<file path="config.mk">
export PLATFORM = asap7
export DESIGN_NAME = serial_deserializer_flat
export DESIGN_NICKNAME = d
export VERILOG_FILES = /design/src/rtl/serial_deserializer_if.sv /design/src/rtl/serial_deserializer.sv /design/src/flat_wrapper.sv
export SDC_FILE = /design/constraint.sdc
export NUM_CORES = 1
export LEC_CHECK = 0
export BUFFER_PORTS_ARGS = -buffer_cell BUFx4_ASAP7_75t_R
export CORE_ASPECT_RATIO = 2
export CORE_UTILIZATION = 61
export CORNER = TC
export CTS_CLUSTER_DIAMETER = 40
export DETAILED_ROUTE_END_ITERATION = 12
export PLACE_DENSITY = 0.82
export SYNTH_ARGS = -nofsm -noshare
export SYNTH_HDL_FRONTEND = slang
export SYNTH_SLANG_ARGS = --single-unit
</file>
<file path="constraint.sdc">
# times in ps, capacitances in fF
create_clock -name clock -period 431 [get_ports clock]
set_clock_uncertainty 5 [all_clocks]
set_input_delay 86.2 -clock clock [delete_from_list [all_inputs] [get_ports clock]]
set_output_delay 86.2 -clock clock [all_outputs]
set_load 1 [all_outputs]
</file>
<file path="src/rtl/serial_deserializer_if.sv">
// Bundle of serial-side and word-side signals of the deserializer.
// The slave modport is the deserializer; the master modport is the
// environment that drives the serial line and consumes words.
interface serial_deserializer_if #(
  parameter int WIDTH = 8,
  parameter int DEPTH = 4
);
  localparam int LW = $clog2(DEPTH + 1);
  localparam int CW = (WIDTH > 2) ? $clog2(WIDTH) : 1;

  logic             serialIn;
  logic             serialValid;
  logic             frameSync;
  logic [WIDTH-1:0] wordOut;
  logic             wordValid;
  logic             wordReady;
  logic [LW-1:0]    fifoLevel;
  logic [CW-1:0]    bitCount;
  logic             overrun;
  logic             clearOverrun;

  modport master (
    output serialIn, serialValid, frameSync, wordReady, clearOverrun,
    input  wordOut, wordValid, fifoLevel, bitCount, overrun
  );

  modport slave (
    input  serialIn, serialValid, frameSync, wordReady, clearOverrun,
    output wordOut, wordValid, fifoLevel, bitCount, overrun
  );
endinterface

</file>
<file path="src/rtl/serial_deserializer.sv">
// Serial-in / parallel-out deserializer with frame re-alignment, a
// DEPTH-entry output FIFO behind a valid/ready handshake and a sticky
// overrun flag for words that complete while the FIFO is full.
module serial_deserializer #(
  parameter int WIDTH     = 8,
  parameter int DEPTH     = 4,
  parameter int LSB_FIRST = 1
) (
  input logic                  clock,
  input logic                  resetN,
  serial_deserializer_if.slave bus
);

  localparam int LW = $clog2(DEPTH + 1);
  localparam int CW = (WIDTH > 2) ? $clog2(WIDTH) : 1;
  localparam int PW = (DEPTH > 1) ? $clog2(DEPTH) : 1;

  localparam logic [CW-1:0] LAST_CNT  = CW'(WIDTH - 1);
  localparam logic [CW-1:0] FIRST_POS = (LSB_FIRST != 0) ? CW'(0) : CW'(WIDTH - 1);
  localparam logic [LW-1:0] FULL_LVL  = LW'(DEPTH);
  localparam logic [PW-1:0] LAST_PTR  = PW'(DEPTH - 1);

  // Pointer increment with wrap at DEPTH (DEPTH need not be a power of two).
  function automatic logic [PW-1:0] ptr_inc(input logic [PW-1:0] p);
    logic [PW-1:0] r;
    if (p == LAST_PTR) begin
      r = {PW{1'b0}};
    end else begin
      r = p + PW'(1);
    end
    return r;
  endfunction

  // ---------------------------------------------------------------------------
  // State
  // ---------------------------------------------------------------------------
  logic [WIDTH-1:0] shift_q, shift_d;
  logic [CW-1:0]    bit_cnt_q, bit_cnt_d;
  logic [WIDTH-1:0] mem_q [DEPTH];
  logic [WIDTH-1:0] mem_d [DEPTH];
  logic [PW-1:0]    wr_ptr_q, wr_ptr_d;
  logic [PW-1:0]    rd_ptr_q, rd_ptr_d;
  logic [LW-1:0]    level_q, level_d;
  logic [WIDTH-1:0] word_out_q, word_out_d;
  logic             word_valid_q, word_valid_d;
  logic             overrun_q, overrun_d;

  // Combinational helpers
  logic [CW-1:0]    pos_s;
  logic [WIDTH-1:0] assembled_s;
  logic             push_req_s;
  logic             pop_s;
  logic             full_s;
  logic             push_ok_s;
  logic             drop_s;

  // Bit slot for the bit arriving now, following the configured bit order.
  always_comb begin
    if (LSB_FIRST != 0) begin
      pos_s = bit_cnt_q;
    end else begin
      pos_s = LAST_CNT - bit_cnt_q;
    end
  end

  // Shift register and bit counter; frameSync overrides word completion.
  always_comb begin
    shift_d     = shift_q;
    bit_cnt_d   = bit_cnt_q;
    push_req_s  = 1'b0;
    assembled_s = shift_q;
    assembled_s[pos_s] = bus.serialIn;
    if (bus.frameSync) begin
      shift_d = {WIDTH{1'b0}};
      if (bus.serialValid) begin
        shift_d[FIRST_POS] = bus.serialIn;
        bit_cnt_d          = CW'(1);
      end else begin
        bit_cnt_d = {CW{1'b0}};
      end
    end else if (bus.serialValid) begin
      if (bit_cnt_q == LAST_CNT) begin
        push_req_s = 1'b1;
        shift_d    = {WIDTH{1'b0}};
        bit_cnt_d  = {CW{1'b0}};
      end else begin
        shift_d   = assembled_s;
        bit_cnt_d = bit_cnt_q + CW'(1);
      end
    end else begin
      shift_d   = shift_q;
      bit_cnt_d = bit_cnt_q;
    end
  end

  // Handshake qualifiers: a push into a full FIFO still lands when the head
  // leaves on the same edge, because the write slot is the one being freed.
  always_comb begin
    pop_s     = word_valid_q & bus.wordReady;
    full_s    = (level_q == FULL_LVL);
    push_ok_s = push_req_s & (~full_s | pop_s);
    drop_s    = push_req_s & full_s & ~pop_s;
  end

  // FIFO storage, pointers and occupancy.
  always_comb begin
    mem_d    = mem_q;
    wr_ptr_d = wr_ptr_q;
    rd_ptr_d = rd_ptr_q;
    level_d  = level_q;
    if (push_ok_s) begin
      mem_d[wr_ptr_q] = assembled_s;
      wr_ptr_d        = ptr_inc(wr_ptr_q);
    end else begin
      wr_ptr_d = wr_ptr_q;
    end
    if (pop_s) begin
      rd_ptr_d = ptr_inc(rd_ptr_q);
    end else begin
      rd_ptr_d = rd_ptr_q;
    end
    case ({push_ok_s, pop_s})
      2'b10:   level_d = level_q + LW'(1);
      2'b01:   level_d = level_q - LW'(1);
      default: level_d = level_q;
    endcase
  end

  // Registered head word and valid; the head holds its last value when empty.
  always_comb begin
    word_valid_d = (level_d != {LW{1'b0}});
    if (word_valid_d) begin
      word_out_d = mem_d[rd_ptr_d];
    end else begin
      word_out_d = word_out_q;
    end
  end

  // Sticky overrun: a new drop wins over a simultaneous clear.
  always_comb begin
    if (drop_s) begin
      overrun_d = 1'b1;
    end else if (bus.clearOverrun) begin
      overrun_d = 1'b0;
    end else begin
      overrun_d = overrun_q;
    end
  end

  // State registers with asynchronous clear.
  always_ff @(posedge clock or negedge resetN) begin
    if (!resetN) begin
      shift_q      <= {WIDTH{1'b0}};
      bit_cnt_q    <= {CW{1'b0}};
      wr_ptr_q     <= {PW{1'b0}};
      rd_ptr_q     <= {PW{1'b0}};
      level_q      <= {LW{1'b0}};
      word_out_q   <= {WIDTH{1'b0}};
      word_valid_q <= 1'b0;
      overrun_q    <= 1'b0;
      for (int i = 0; i < DEPTH; i++) begin
        mem_q[i] <= {WIDTH{1'b0}};
      end
    end else begin
      shift_q      <= shift_d;
      bit_cnt_q    <= bit_cnt_d;
      wr_ptr_q     <= wr_ptr_d;
      rd_ptr_q     <= rd_ptr_d;
      level_q      <= level_d;
      word_out_q   <= word_out_d;
      word_valid_q <= word_valid_d;
      overrun_q    <= overrun_d;
      for (int i = 0; i < DEPTH; i++) begin
        mem_q[i] <= mem_d[i];
      end
    end
  end

  assign bus.wordOut   = word_out_q;
  assign bus.wordValid = word_valid_q;
  assign bus.fifoLevel = level_q;
  assign bus.bitCount  = bit_cnt_q;
  assign bus.overrun   = overrun_q;

endmodule

</file>
<file path="src/flat_wrapper.sv">
// flat-port wrapper written by rule: the top's interface ports become plain ports
module serial_deserializer_flat 
#(
  parameter int WIDTH     = 8,
  parameter int DEPTH     = 4,
  parameter int LSB_FIRST = 1
)
  (clock, resetN, bus_serialIn, bus_serialValid, bus_frameSync, bus_wordReady, bus_clearOverrun, bus_wordOut, bus_wordValid, bus_fifoLevel, bus_bitCount, bus_overrun);
  serial_deserializer_if #(.WIDTH(WIDTH), .DEPTH(DEPTH)) bus_i ();
  input logic clock;
  input logic resetN;
  input wire logic [$bits(bus_i.serialIn)-1:0] bus_serialIn;
  input wire logic [$bits(bus_i.serialValid)-1:0] bus_serialValid;
  input wire logic [$bits(bus_i.frameSync)-1:0] bus_frameSync;
  input wire logic [$bits(bus_i.wordReady)-1:0] bus_wordReady;
  input wire logic [$bits(bus_i.clearOverrun)-1:0] bus_clearOverrun;
  output wire logic [$bits(bus_i.wordOut)-1:0] bus_wordOut;
  output wire logic [$bits(bus_i.wordValid)-1:0] bus_wordValid;
  output wire logic [$bits(bus_i.fifoLevel)-1:0] bus_fifoLevel;
  output wire logic [$bits(bus_i.bitCount)-1:0] bus_bitCount;
  output wire logic [$bits(bus_i.overrun)-1:0] bus_overrun;
  assign bus_i.serialIn = bus_serialIn;
  assign bus_i.serialValid = bus_serialValid;
  assign bus_i.frameSync = bus_frameSync;
  assign bus_i.wordReady = bus_wordReady;
  assign bus_i.clearOverrun = bus_clearOverrun;
  assign bus_wordOut = bus_i.wordOut;
  assign bus_wordValid = bus_i.wordValid;
  assign bus_fifoLevel = bus_i.fifoLevel;
  assign bus_bitCount = bus_i.bitCount;
  assign bus_overrun = bus_i.overrun;
  serial_deserializer #(.WIDTH(WIDTH), .DEPTH(DEPTH), .LSB_FIRST(LSB_FIRST)) u_core (.clock(clock), .resetN(resetN), .bus(bus_i));
endmodule
</file>
==> flow_summary.ini, run 1 <==
[power_and_ir_drop]
p_seq_share_pct = 31.2
clkPwrFrac_pct = 24.2
intPower_w = 0.0003515
combPwrFrac_pct = 44.6
p_leak_nw = 43.34
peakVddDrop_mv = 3.042
p_sw_share_pct = 35.28
p_sw_w = 0.0001916
powerDensity_nw_per_um2 = 9508

[logic_synthesis]
synth_cells = 335
synth_top_area_share_pct = 46.86
syn_area_um2 = 48.54
synth_top_area_cell = DFFASRHQNx1
async_flop_share_pct = 100.0
syn_area_per_cell_um2 = 0.1449
ys_seq_elements = 60
ys.warnings.count = 1
ys_seq_area_share_pct = 46.86
synth_ff_type = DFFASRHQNx1
netlist_top_cells_area = DFFASRHQNx1, AO21x1, OA21x2
yosys.cell_types.count = 35

[timing]
setup_viol = 0
period_minus_slack_ps = 358.5
drv_slew = 0
tightest_slew_ps = 148.3
setup_ws_ps = 72.52
final-hold-violation-count = 0
holdWs_ps = 33.71
fin_tns_setup_ps = 0
max_slew_margin_pct = 53.66
max_freq_ghz = 2.790
rsz0062_at_grt = false
period_share_pct = 83.17

[cts]
clkLatencyLatePin_ps = 61
numCtsBuffers = 9
post-cts-setup-buffer-count = 0
cts.reportedPaths.clkPinSlew_ps = 19
clock_sinks = 60
htreeDepth = 3
holdBufCountCts = 0
cts_tree = done
cts_resized = 0
root_buffer = BUFx4
cts_buffer_depth = 2

[worst_setup_path]
worstSetupEndpointType = flop
slowest_stage = OR5x1
crit_type = flop to flop
required_ps = 469
crit_fanout = 10
path_cells = BUFx3 -> OR5x1 -> XOR2x2 -> AO21x2 -> AO211x2 -> OA222x2
r2r_slack_ps = 73
arrival_ps = 396
slowest_delay_ps = 80
critPathLaunchType = flop

[floorplan]
die_h_um = 14.61
core_um2 = 77.80
io_pins = 23
die_area_um2 = 121.4
fp.dieW_um = 8.307
std_cell_rows = 46
initial_core_util_pct = 62.39

[drt]
viasPerCell = 6.648
drt-m2-wl_um = 273
ant_nets = 0
wl_m4_um = 65
totalWireLength_um = 939
drt_iter0_markers = 81
drc_errors = 0
wire_per_inst_um = 1.827
dr_total_vias = 3417
drt-pass1-iter-count = 4
m3_length_um = 567

[grt]
grt_max_degree = 61
track_usage_pct = 10.06
gr-total-overflow = 0
grt_pass1_vias = 3164
grt_first_pass_wirelength_mm = 1.494

[final_layout]
diodes = 0
final-instance-count-excl-fill = 514
num-fill-cells = 404
area_growth_pct = 17.69
drive_above_1_share_pct = 31.75
nets = 425

[placed_design]
place_congestion = 0.5286
pre_cts_ws_ps = 39.28
dp.final_hpwl_um = 714.7
dp_cells = 499
portBuffers = 22

[job]
maxCapViolations = 0

[hold_path]
hold_path_class = input pin to flop

[run_status]
status = finished, final reports clean
## power by group through the flow
stage | Clock (W) | Combinational, W | Sequential (W)
finish | 0.000131 | 0.000242 | 0.000170
global route | 0.000138 | 0.000252 | 0.000171
CTS | 0.000133 | 0.000241 | 0.000170
detailed placement | 0 | 0.000240 | 0.000173
global placement | 0 | 0.000237 | 0.000173
floorplan | 0 | 0.000191 | 0.000170
## metrics by stage
step	total power, W	instance area (um^2)	util (%)
floorplan	0.0003612	51.12	-
global placement	0.0004096	55.30	71.08
detailed placement	0.0004137	55.30	71.08
CTS	0.0005439	57.12	73.43
global route	0.0005608	57.12	73.43
finish	0.0005432	57.12	73.43
## cells by family after synthesis
logic type      count (synthesis)  synth area share [%]
other cells                     1               0.09012
simple gates                   55                 11.57
buf+inv                        79                 8.711
xor+xnor                        9                 2.974
flops                          60                 46.86
compound gates                131                 29.80
## worst max-delay path: cells and delay by family (launching register included)
kind            cells  cell delay, ps
simple gates        1              80
buf+inv             1              34
xor+xnor            1              50
flops               1              67
compound gates      3             101
## final cells by class
cell class | count | area [um^2] | share of cell area, %
inverters | 63 | 2.814 | 4.926
repair buffers | 29 | 2.916 | 5.105
clock buffers | 15 | 1.823 | 3.190
multi-input cells | 195 | 21.52 | 37.67
well taps | 92 | 2.683 | 4.696
flip-flops and latches | 60 | 22.74 | 39.82
tie cells | 60 | 2.624 | 4.594
## placed cells by master (no fill, tap or decap), types with 2 or more instances in the layout
cell | Yosys | routed
AND3x1 | 3 | 3
AO32x1 | 7 | 7
AO31x2 | 2 | 2
BUFx2 | 7 | 2
TIEHIx1 | 1 | 60
OR3x1 | 9 | 9
XOR2x2 | 3 | 3
BUFx3 | 7 | 6
OA211x2 | 18 | 18
AND5x2 | 2 | 2
OA222x2 | 7 | 7
NOR3x1 | 2 | 2
AO21x1 | 49 | 49
OAI21x1 | 6 | 6
OA21x2 | 31 | 31
BUFx8 | 0 | 2
BUFx10 | 0 | 2
AO211x2 | 3 | 3
INVx1 | 61 | 61
OR2x2 | 3 | 3
XNOR2x2 | 6 | 6
NAND2x1 | 12 | 12
AND2x2 | 8 | 8
BUFx4 | 0 | 31
OR5x1 | 2 | 2
NOR2x1 | 7 | 7
DFFASRHQNx1 | 60 | 60
AOI21x1 | 3 | 3
AO21x2 | 2 | 2
AND4x1 | 5 | 5
## flip-flops by register name, indices dropped and copies added, names as in the netlist
| name | flops |
|---|---|
| u_core.bus.fifoLevel | 3 |
| u_core.bus.bitCount | 3 |
| u_core.bus.wordValid | 1 |
| u_core.bus.overrun | 1 |
| u_core.rd_ptr_q | 2 |
| u_core.mem_q | 32 |
| u_core.shift_q | 8 |
| u_core.wr_ptr_q | 2 |
| u_core.bus.wordOut | 8 |
## path summary, 6_finish.rpt
kind                                                    start                                 to  cells past startpoint
max                        u_core.bus.bitCount[2]$_DFFE_PN0P_  u_core.bus.wordOut[1]$_DFFE_PN0P_                      6
min                                          bus_clearOverrun     u_core.bus.overrun$_DFFE_PN0P_                      2
max reg2reg                u_core.bus.bitCount[2]$_DFFE_PN0P_  u_core.bus.wordOut[1]$_DFFE_PN0P_                      6
min reg2reg                    u_core.bus.overrun$_DFFE_PN0P_     u_core.bus.overrun$_DFFE_PN0P_                      1
max in group asynchronous                              resetN         u_core.mem_q[11]$_DFF_PN0_                      1
min in group asynchronous                              resetN  u_core.bus.wordOut[4]$_DFFE_PN0P_                      1
## synth_stat cells (3+ instances only)
master       instances
OR3x1                9
XNOR2x2              6
AOI21x1              3
INVx1               61
NOR2x1               7
OR2x2                3
AND2x2               8
DFFASRHQNx1         60
BUFx2                7
OA21x2              31
OAI21x1              6
BUFx3                7
XOR2x2               3
NAND2x1             12
OA222x2              7
AO21x1              49
AND3x1               3
OA211x2             18
AND4x1               5
AO32x1               7
AO211x2              3
## metal layers
layer,share of wire (%),global-route usage [%],up-vias
M1,-,-,1263
M2,29,17.79,1911
M3,60,24.27,213
M4,6.9,2.223,30
M5,3.4,4.007,0
M6,0,0,0
M7,0,0,-
No activity file was read; power rests on OpenSTA's default activity.
==> run 2, diff against run 1 <==
Clock period 431 ps to 365 ps, I/O delays scaled along.
==> run 2 against run 1 <==
Via count up 1.6%. Setup slack got worse by 45 ps. Final area up 1.7%. Flip-flop and latch count is the same. Sequential power increased by 18%.
==> flow_summary.ini, run 2 (synthesized netlist as in run 1, its figures left out) <==
[worst_setup_path]
arrival_ps = 377
critPathLaunchType = flop
worstSetupEndpointType = flop
required_ps = 404
slowest_delay_ps = 75
crit_type = flop to flop
path_cells = NOR3x1 -> AND5x2 -> NAND2x1 -> OA211x2 -> AO31x2 -> OA222x2
crit_fanout = 11
slowest_stage = DFFASRHQNx1

[final_layout]
drive_above_1_share_pct = 33.18
largest_reg_flops = 32
top_register = u_core.mem_q
layout_common_cells = INVx1, DFFASRHQNx1, TIEHIx1
layout_commonest_cell = INVx1
nets = 433
area_growth_pct = 19.71
final-instance-count-excl-fill = 523
diodes = 0
num-fill-cells = 427

[cts]
cts_tree = done
clock_sinks = 60
post-cts-setup-buffer-count = 0
cts_resized = 0
holdBufCountCts = 0
cts_buffer_depth = 2
numCtsBuffers = 9
clkLatencyLatePin_ps = 61
htreeDepth = 3
cts.reportedPaths.clkPinSlew_ps = 19
root_buffer = BUFx4

[hold_path]
hold_path_class = input pin to flop

[floorplan]
io_pins = 23
die_h_um = 14.61
die_area_um2 = 121.4
core_um2 = 77.80
fp.dieW_um = 8.307
initial_core_util_pct = 62.39
std_cell_rows = 46

[run_status]
status = finished, final reports clean

[power_and_ir_drop]
peakVddDrop_mv = 4.524
powerDensity_nw_per_um2 = 11570
p_leak_nw = 44.93

[timing]
final-hold-violation-count = 0
max_freq_ghz = 2.959
drv_slew = 0
period_minus_slack_ps = 337.9
rsz0062_at_grt = false
setup_viol = 0
tightest_slew_ps = 154.1
max_slew_margin_pct = 51.84
fin_tns_setup_ps = 0
period_share_pct = 92.59

[drt]
drc_errors = 0
ant_nets = 0
drt_iter0_markers = 68
wire_per_inst_um = 1.822
totalWireLength_um = 953
dr_total_vias = 3471
viasPerCell = 6.637
drt-pass1-iter-count = 4

[grt]
grt_max_degree = 61
gr-total-overflow = 0
grt_first_pass_wirelength_mm = 1.572
track_usage_pct = 10.51
grt_pass1_vias = 3315

[placed_design]
place_congestion = 0.5748
portBuffers = 22
dp.final_hpwl_um = 733.7
dp_cells = 507

[job]
maxCapViolations = 0
## run 2: metrics by stage
step / utilization (%) / area (um^2) / hold slack, ps / total power [W] / setup WS (ps)
after floorplan: - / 51.12 / 46.84 / 0.0004266 / 33.96
after global placement: 71.91 / 55.94 / 51.53 / 0.0004908 / 22.69
after detailed placement: 71.91 / 55.94 / 53.18 / 0.0004960 / 17.25
after CTS: 74.68 / 58.10 / 18.70 / 0.0006716 / 28.61
after global routing: 74.68 / 58.10 / 15.87 / 0.0006938 / 13.67
final: 74.68 / 58.10 / 20.21 / 0.0006720 / 27.06
## run 2: worst paths after layout
check | cells after the start | slack [ps] | from | to
max | 6 | 27 | u_core.bus.bitCount[2]$_DFFE_PN0P_ | u_core.bus.wordOut[3]$_DFFE_PN0P_
min | 2 | 20 | bus_clearOverrun | u_core.bus.overrun$_DFFE_PN0P_
max reg2reg | 6 | 27 | u_core.bus.bitCount[2]$_DFFE_PN0P_ | u_core.bus.wordOut[3]$_DFFE_PN0P_
min reg2reg | 1 | 53 | u_core.bus.overrun$_DFFE_PN0P_ | u_core.bus.overrun$_DFFE_PN0P_
max in group asynchronous | 1 | 285 | resetN | u_core.shift_q[5]$_DFFE_PN0P_
min in group asynchronous | 1 | 27 | resetN | u_core.bus.wordOut[0]$_DFFE_PN0P_
## run 2: power by group
group	internal (W)	switching (W)
logic	0.000149	0.000145
clock network	0.000109	0.0000700
registers	0.000183	0.0000168
total	0.000440	0.000232
## run 2: layout make-up
type,count,area [um^2],share of cell area (%)
sequential,60,22.74,39.15
multi-input combinational,195,21.52,37.04
timing repair buffer,37,3.558,6.123
inverter,63,2.814,4.843
tap,92,2.683,4.617
tie,60,2.624,4.517
clock buffer,15,2.085,3.588
clock inverter,1,0.07290,0.1255
## run 2: worst max-delay path: cells and delay by family (launching register included)
kind / cells / cell delay, ps
compound gates: 3 / 102
simple gates: 3 / 136
flops: 1 / 75
## run 2: metal layers
| metal | vias to the layer above | share of wire [%] | global-route usage (%) | routed length, um |
|---|---|---|---|---|
| M1 | 1280 | - | - | - |
| M5 | 0 | 5.5 | 5.192 | 52 |
| M7 | - | 0 | 0 | 0 |
| M6 | 0 | 0 | 0 | 0 |
| M4 | 39 | 6.8 | 2.431 | 65 |
| M2 | 1932 | 30 | 19.09 | 287 |
| M3 | 220 | 58 | 24.17 | 549 |
==> run 3, diff against run 2 <==
Settings changed: ABC_CLOCK_PERIOD_IN_PS set to 365, CORE_ASPECT_RATIO 2 to 0.7, MAX_ROUTING_LAYER set to M5.
==> run 3 against run 2 <==
First-iteration DRC count increased by 40%. Fmax decreased by 3.3%. Hold slack got worse by 4.7 ps. Routed wire length decreased by 7.1%. Clock-buffer cell count decreased by 3. Sequential power about the same. Critical path depth unchanged. Sequential share of layout area increased by 1.3 points. Combinational power about the same. Register-to-register slack got worse by 12 ps. Clock power decreased by 26%. Critical path type unchanged. Highest routed layer unchanged.
==> flow_summary.ini, run 3 (synthesized netlist as in run 1, its figures left out) <==
[run_status]
status = finished, final reports clean

[grt]
track_usage_pct = 12.08
grt_pass1_vias = 3076
grt_max_degree = 61
gr-total-overflow = 0
grt_first_pass_wirelength_mm = 1.445

[worst_setup_path]
slowest_stage = DFFASRHQNx1
critPathLaunchType = flop
required_ps = 405
worstSetupEndpointType = flop
crit_type = flop to flop
worstRegToRegCells = 6
slowest_delay_ps = 79
r2r_slack_ps = 16
r2r_end = u_core.bus.wordOut[3]$_DFFE_PN0P_
arrival_ps = 390
r2r-start = u_core.bus.bitCount[2]$_DFFE_PN0P_
crit_fanout = 14
path_cells = NOR3x1 -> AND5x2 -> NAND2x1 -> OA211x2 -> AO31x2 -> OA222x2

[drt]
ant_nets = 0
drt-pass1-iter-count = 4
wire_per_inst_um = 1.836
totalWireLength_um = 885
dr_total_vias = 3401
drc_errors = 0
m3_length_um = 429
drt-m2-wl_um = 332
viasPerCell = 7.056
drt_iter0_markers = 95
wl_m4_um = 102

[floorplan]
die_area_um2 = 119.8
die_h_um = 9.463
initial_core_util_pct = 62.91
std_cell_rows = 27
io_pins = 23
fp.dieW_um = 12.66
core_um2 = 77.16

[final_layout]
nets = 430
num-fill-cells = 416
top_register = u_core.mem_q
area_growth_pct = 15.77
drive_above_1_share_pct = 32.71
largest_reg_flops = 32
layout_commonest_cell = INVx1
diodes = 0
layout_common_cells = INVx1, DFFASRHQNx1, TIEHIx1
final-instance-count-excl-fill = 482

[power_and_ir_drop]
powerDensity_nw_per_um2 = 11090
peakVddDrop_mv = 3.948
p_leak_nw = 43.60

[timing]
final-hold-violation-count = 0
period_minus_slack_ps = 349.5
max_slew_margin_pct = 49.69
period_share_pct = 95.75
drv_slew = 0
holdWs_ps = 15.54
setup_viol = 0
max_freq_ghz = 2.861
tightest_slew_ps = 161.0
fin_tns_setup_ps = 0
rsz0062_at_grt = false

[cts]
numCtsBuffers = 9
root_buffer = BUFx2
cts_buffer_depth = 2
clkLatencyLatePin_ps = 62
cts_tree = done
post-cts-setup-buffer-count = 0
htreeDepth = 3
holdBufCountCts = 0
cts_resized = 0
clock_sinks = 60
cts.reportedPaths.clkPinSlew_ps = 34

[hold_path]
hold_path_class = input pin to flop
hold_depth = 2
min_from = bus_clearOverrun
holdPathEnd = u_core.bus.overrun$_DFFE_PN0P_

[placed_design]
place_congestion = 0.6146
dp_cells = 466
portBuffers = 22
dp.final_hpwl_um = 649.4

[job]
maxCapViolations = 0
==> run 3: cell type report <==
type	count	area [um^2]	share of cell area (%)
clock buffer	12	1.137	2.024
tie	60	2.624	4.670
tap	54	1.575	2.802
inverter	63	2.814	5.008
clock inverter	4	0.3645	0.6487
sequential	60	22.74	40.48
multi-input combinational	195	21.52	38.30
timing repair buffer	34	3.412	6.072
==> run 3: critical path: cells and delay by family, from the launching register on <==
kind,cells,cell delay [ps]
AOI/OAI and AO/OA,3,103
DFF,1,79
and+or+nand+nor,3,143
==> run 3: report_power, final <==
part / total, W / internal, W / switching (W)
combinational: 0.000293 / 0.000148 / 0.000145
clock: 0.000132 / 0.0000559 / 0.0000763
sequential: 0.000198 / 0.000182 / 0.0000160
==> run 3: routing by layer <==
layer	up-vias	share of wire [%]	track usage, %
M6	0	0	-
M1	1274	-	-
M7	-	0	-
M3	241	48	18.17
M5	0	2.3	2.377
M2	1860	38	22.64
M4	26	12	2.234
==> run 3: worst max-delay path by stage <==
| stage | from | endpoint | slack [ps] | cells past startpoint |
|---|---|---|---|---|
| 2_1_floorplan | bus_frameSync | u_core.bus.wordOut[6]$_DFFE_PN0P_ | 34 | 7 |
| 3_3_place_gp | bus_serialValid | u_core.bus.wordOut[6]$_DFFE_PN0P_ | 20 | 7 |
| 3_5_place_dp | bus_serialValid | u_core.bus.wordOut[4]$_DFFE_PN0P_ | 17 | 7 |
| 4_1_cts | u_core.bus.bitCount[2]$_DFFE_PN0P_ | u_core.bus.wordOut[3]$_DFFE_PN0P_ | 17 | 6 |
| 5_1_grt | u_core.bus.bitCount[2]$_DFFE_PN0P_ | u_core.bus.wordOut[3]$_DFFE_PN0P_ | 6 | 6 |
| 6_report | u_core.bus.bitCount[2]$_DFFE_PN0P_ | u_core.bus.wordOut[3]$_DFFE_PN0P_ | 16 | 6 |
==> run 3: metrics by stage <==
stage	setup slack, ps	total power (W)	util, %	cell area (um^2)
floorplan	33.96	0.0004266	-	51.12
global placement	19.93	0.0004904	70.88	54.69
detailed placement	16.66	0.0004941	70.88	54.69
CTS	16.51	0.0006224	72.83	56.19
global route	6.199	0.0006426	72.83	56.19
finish	15.53	0.0006230	72.83	56.19
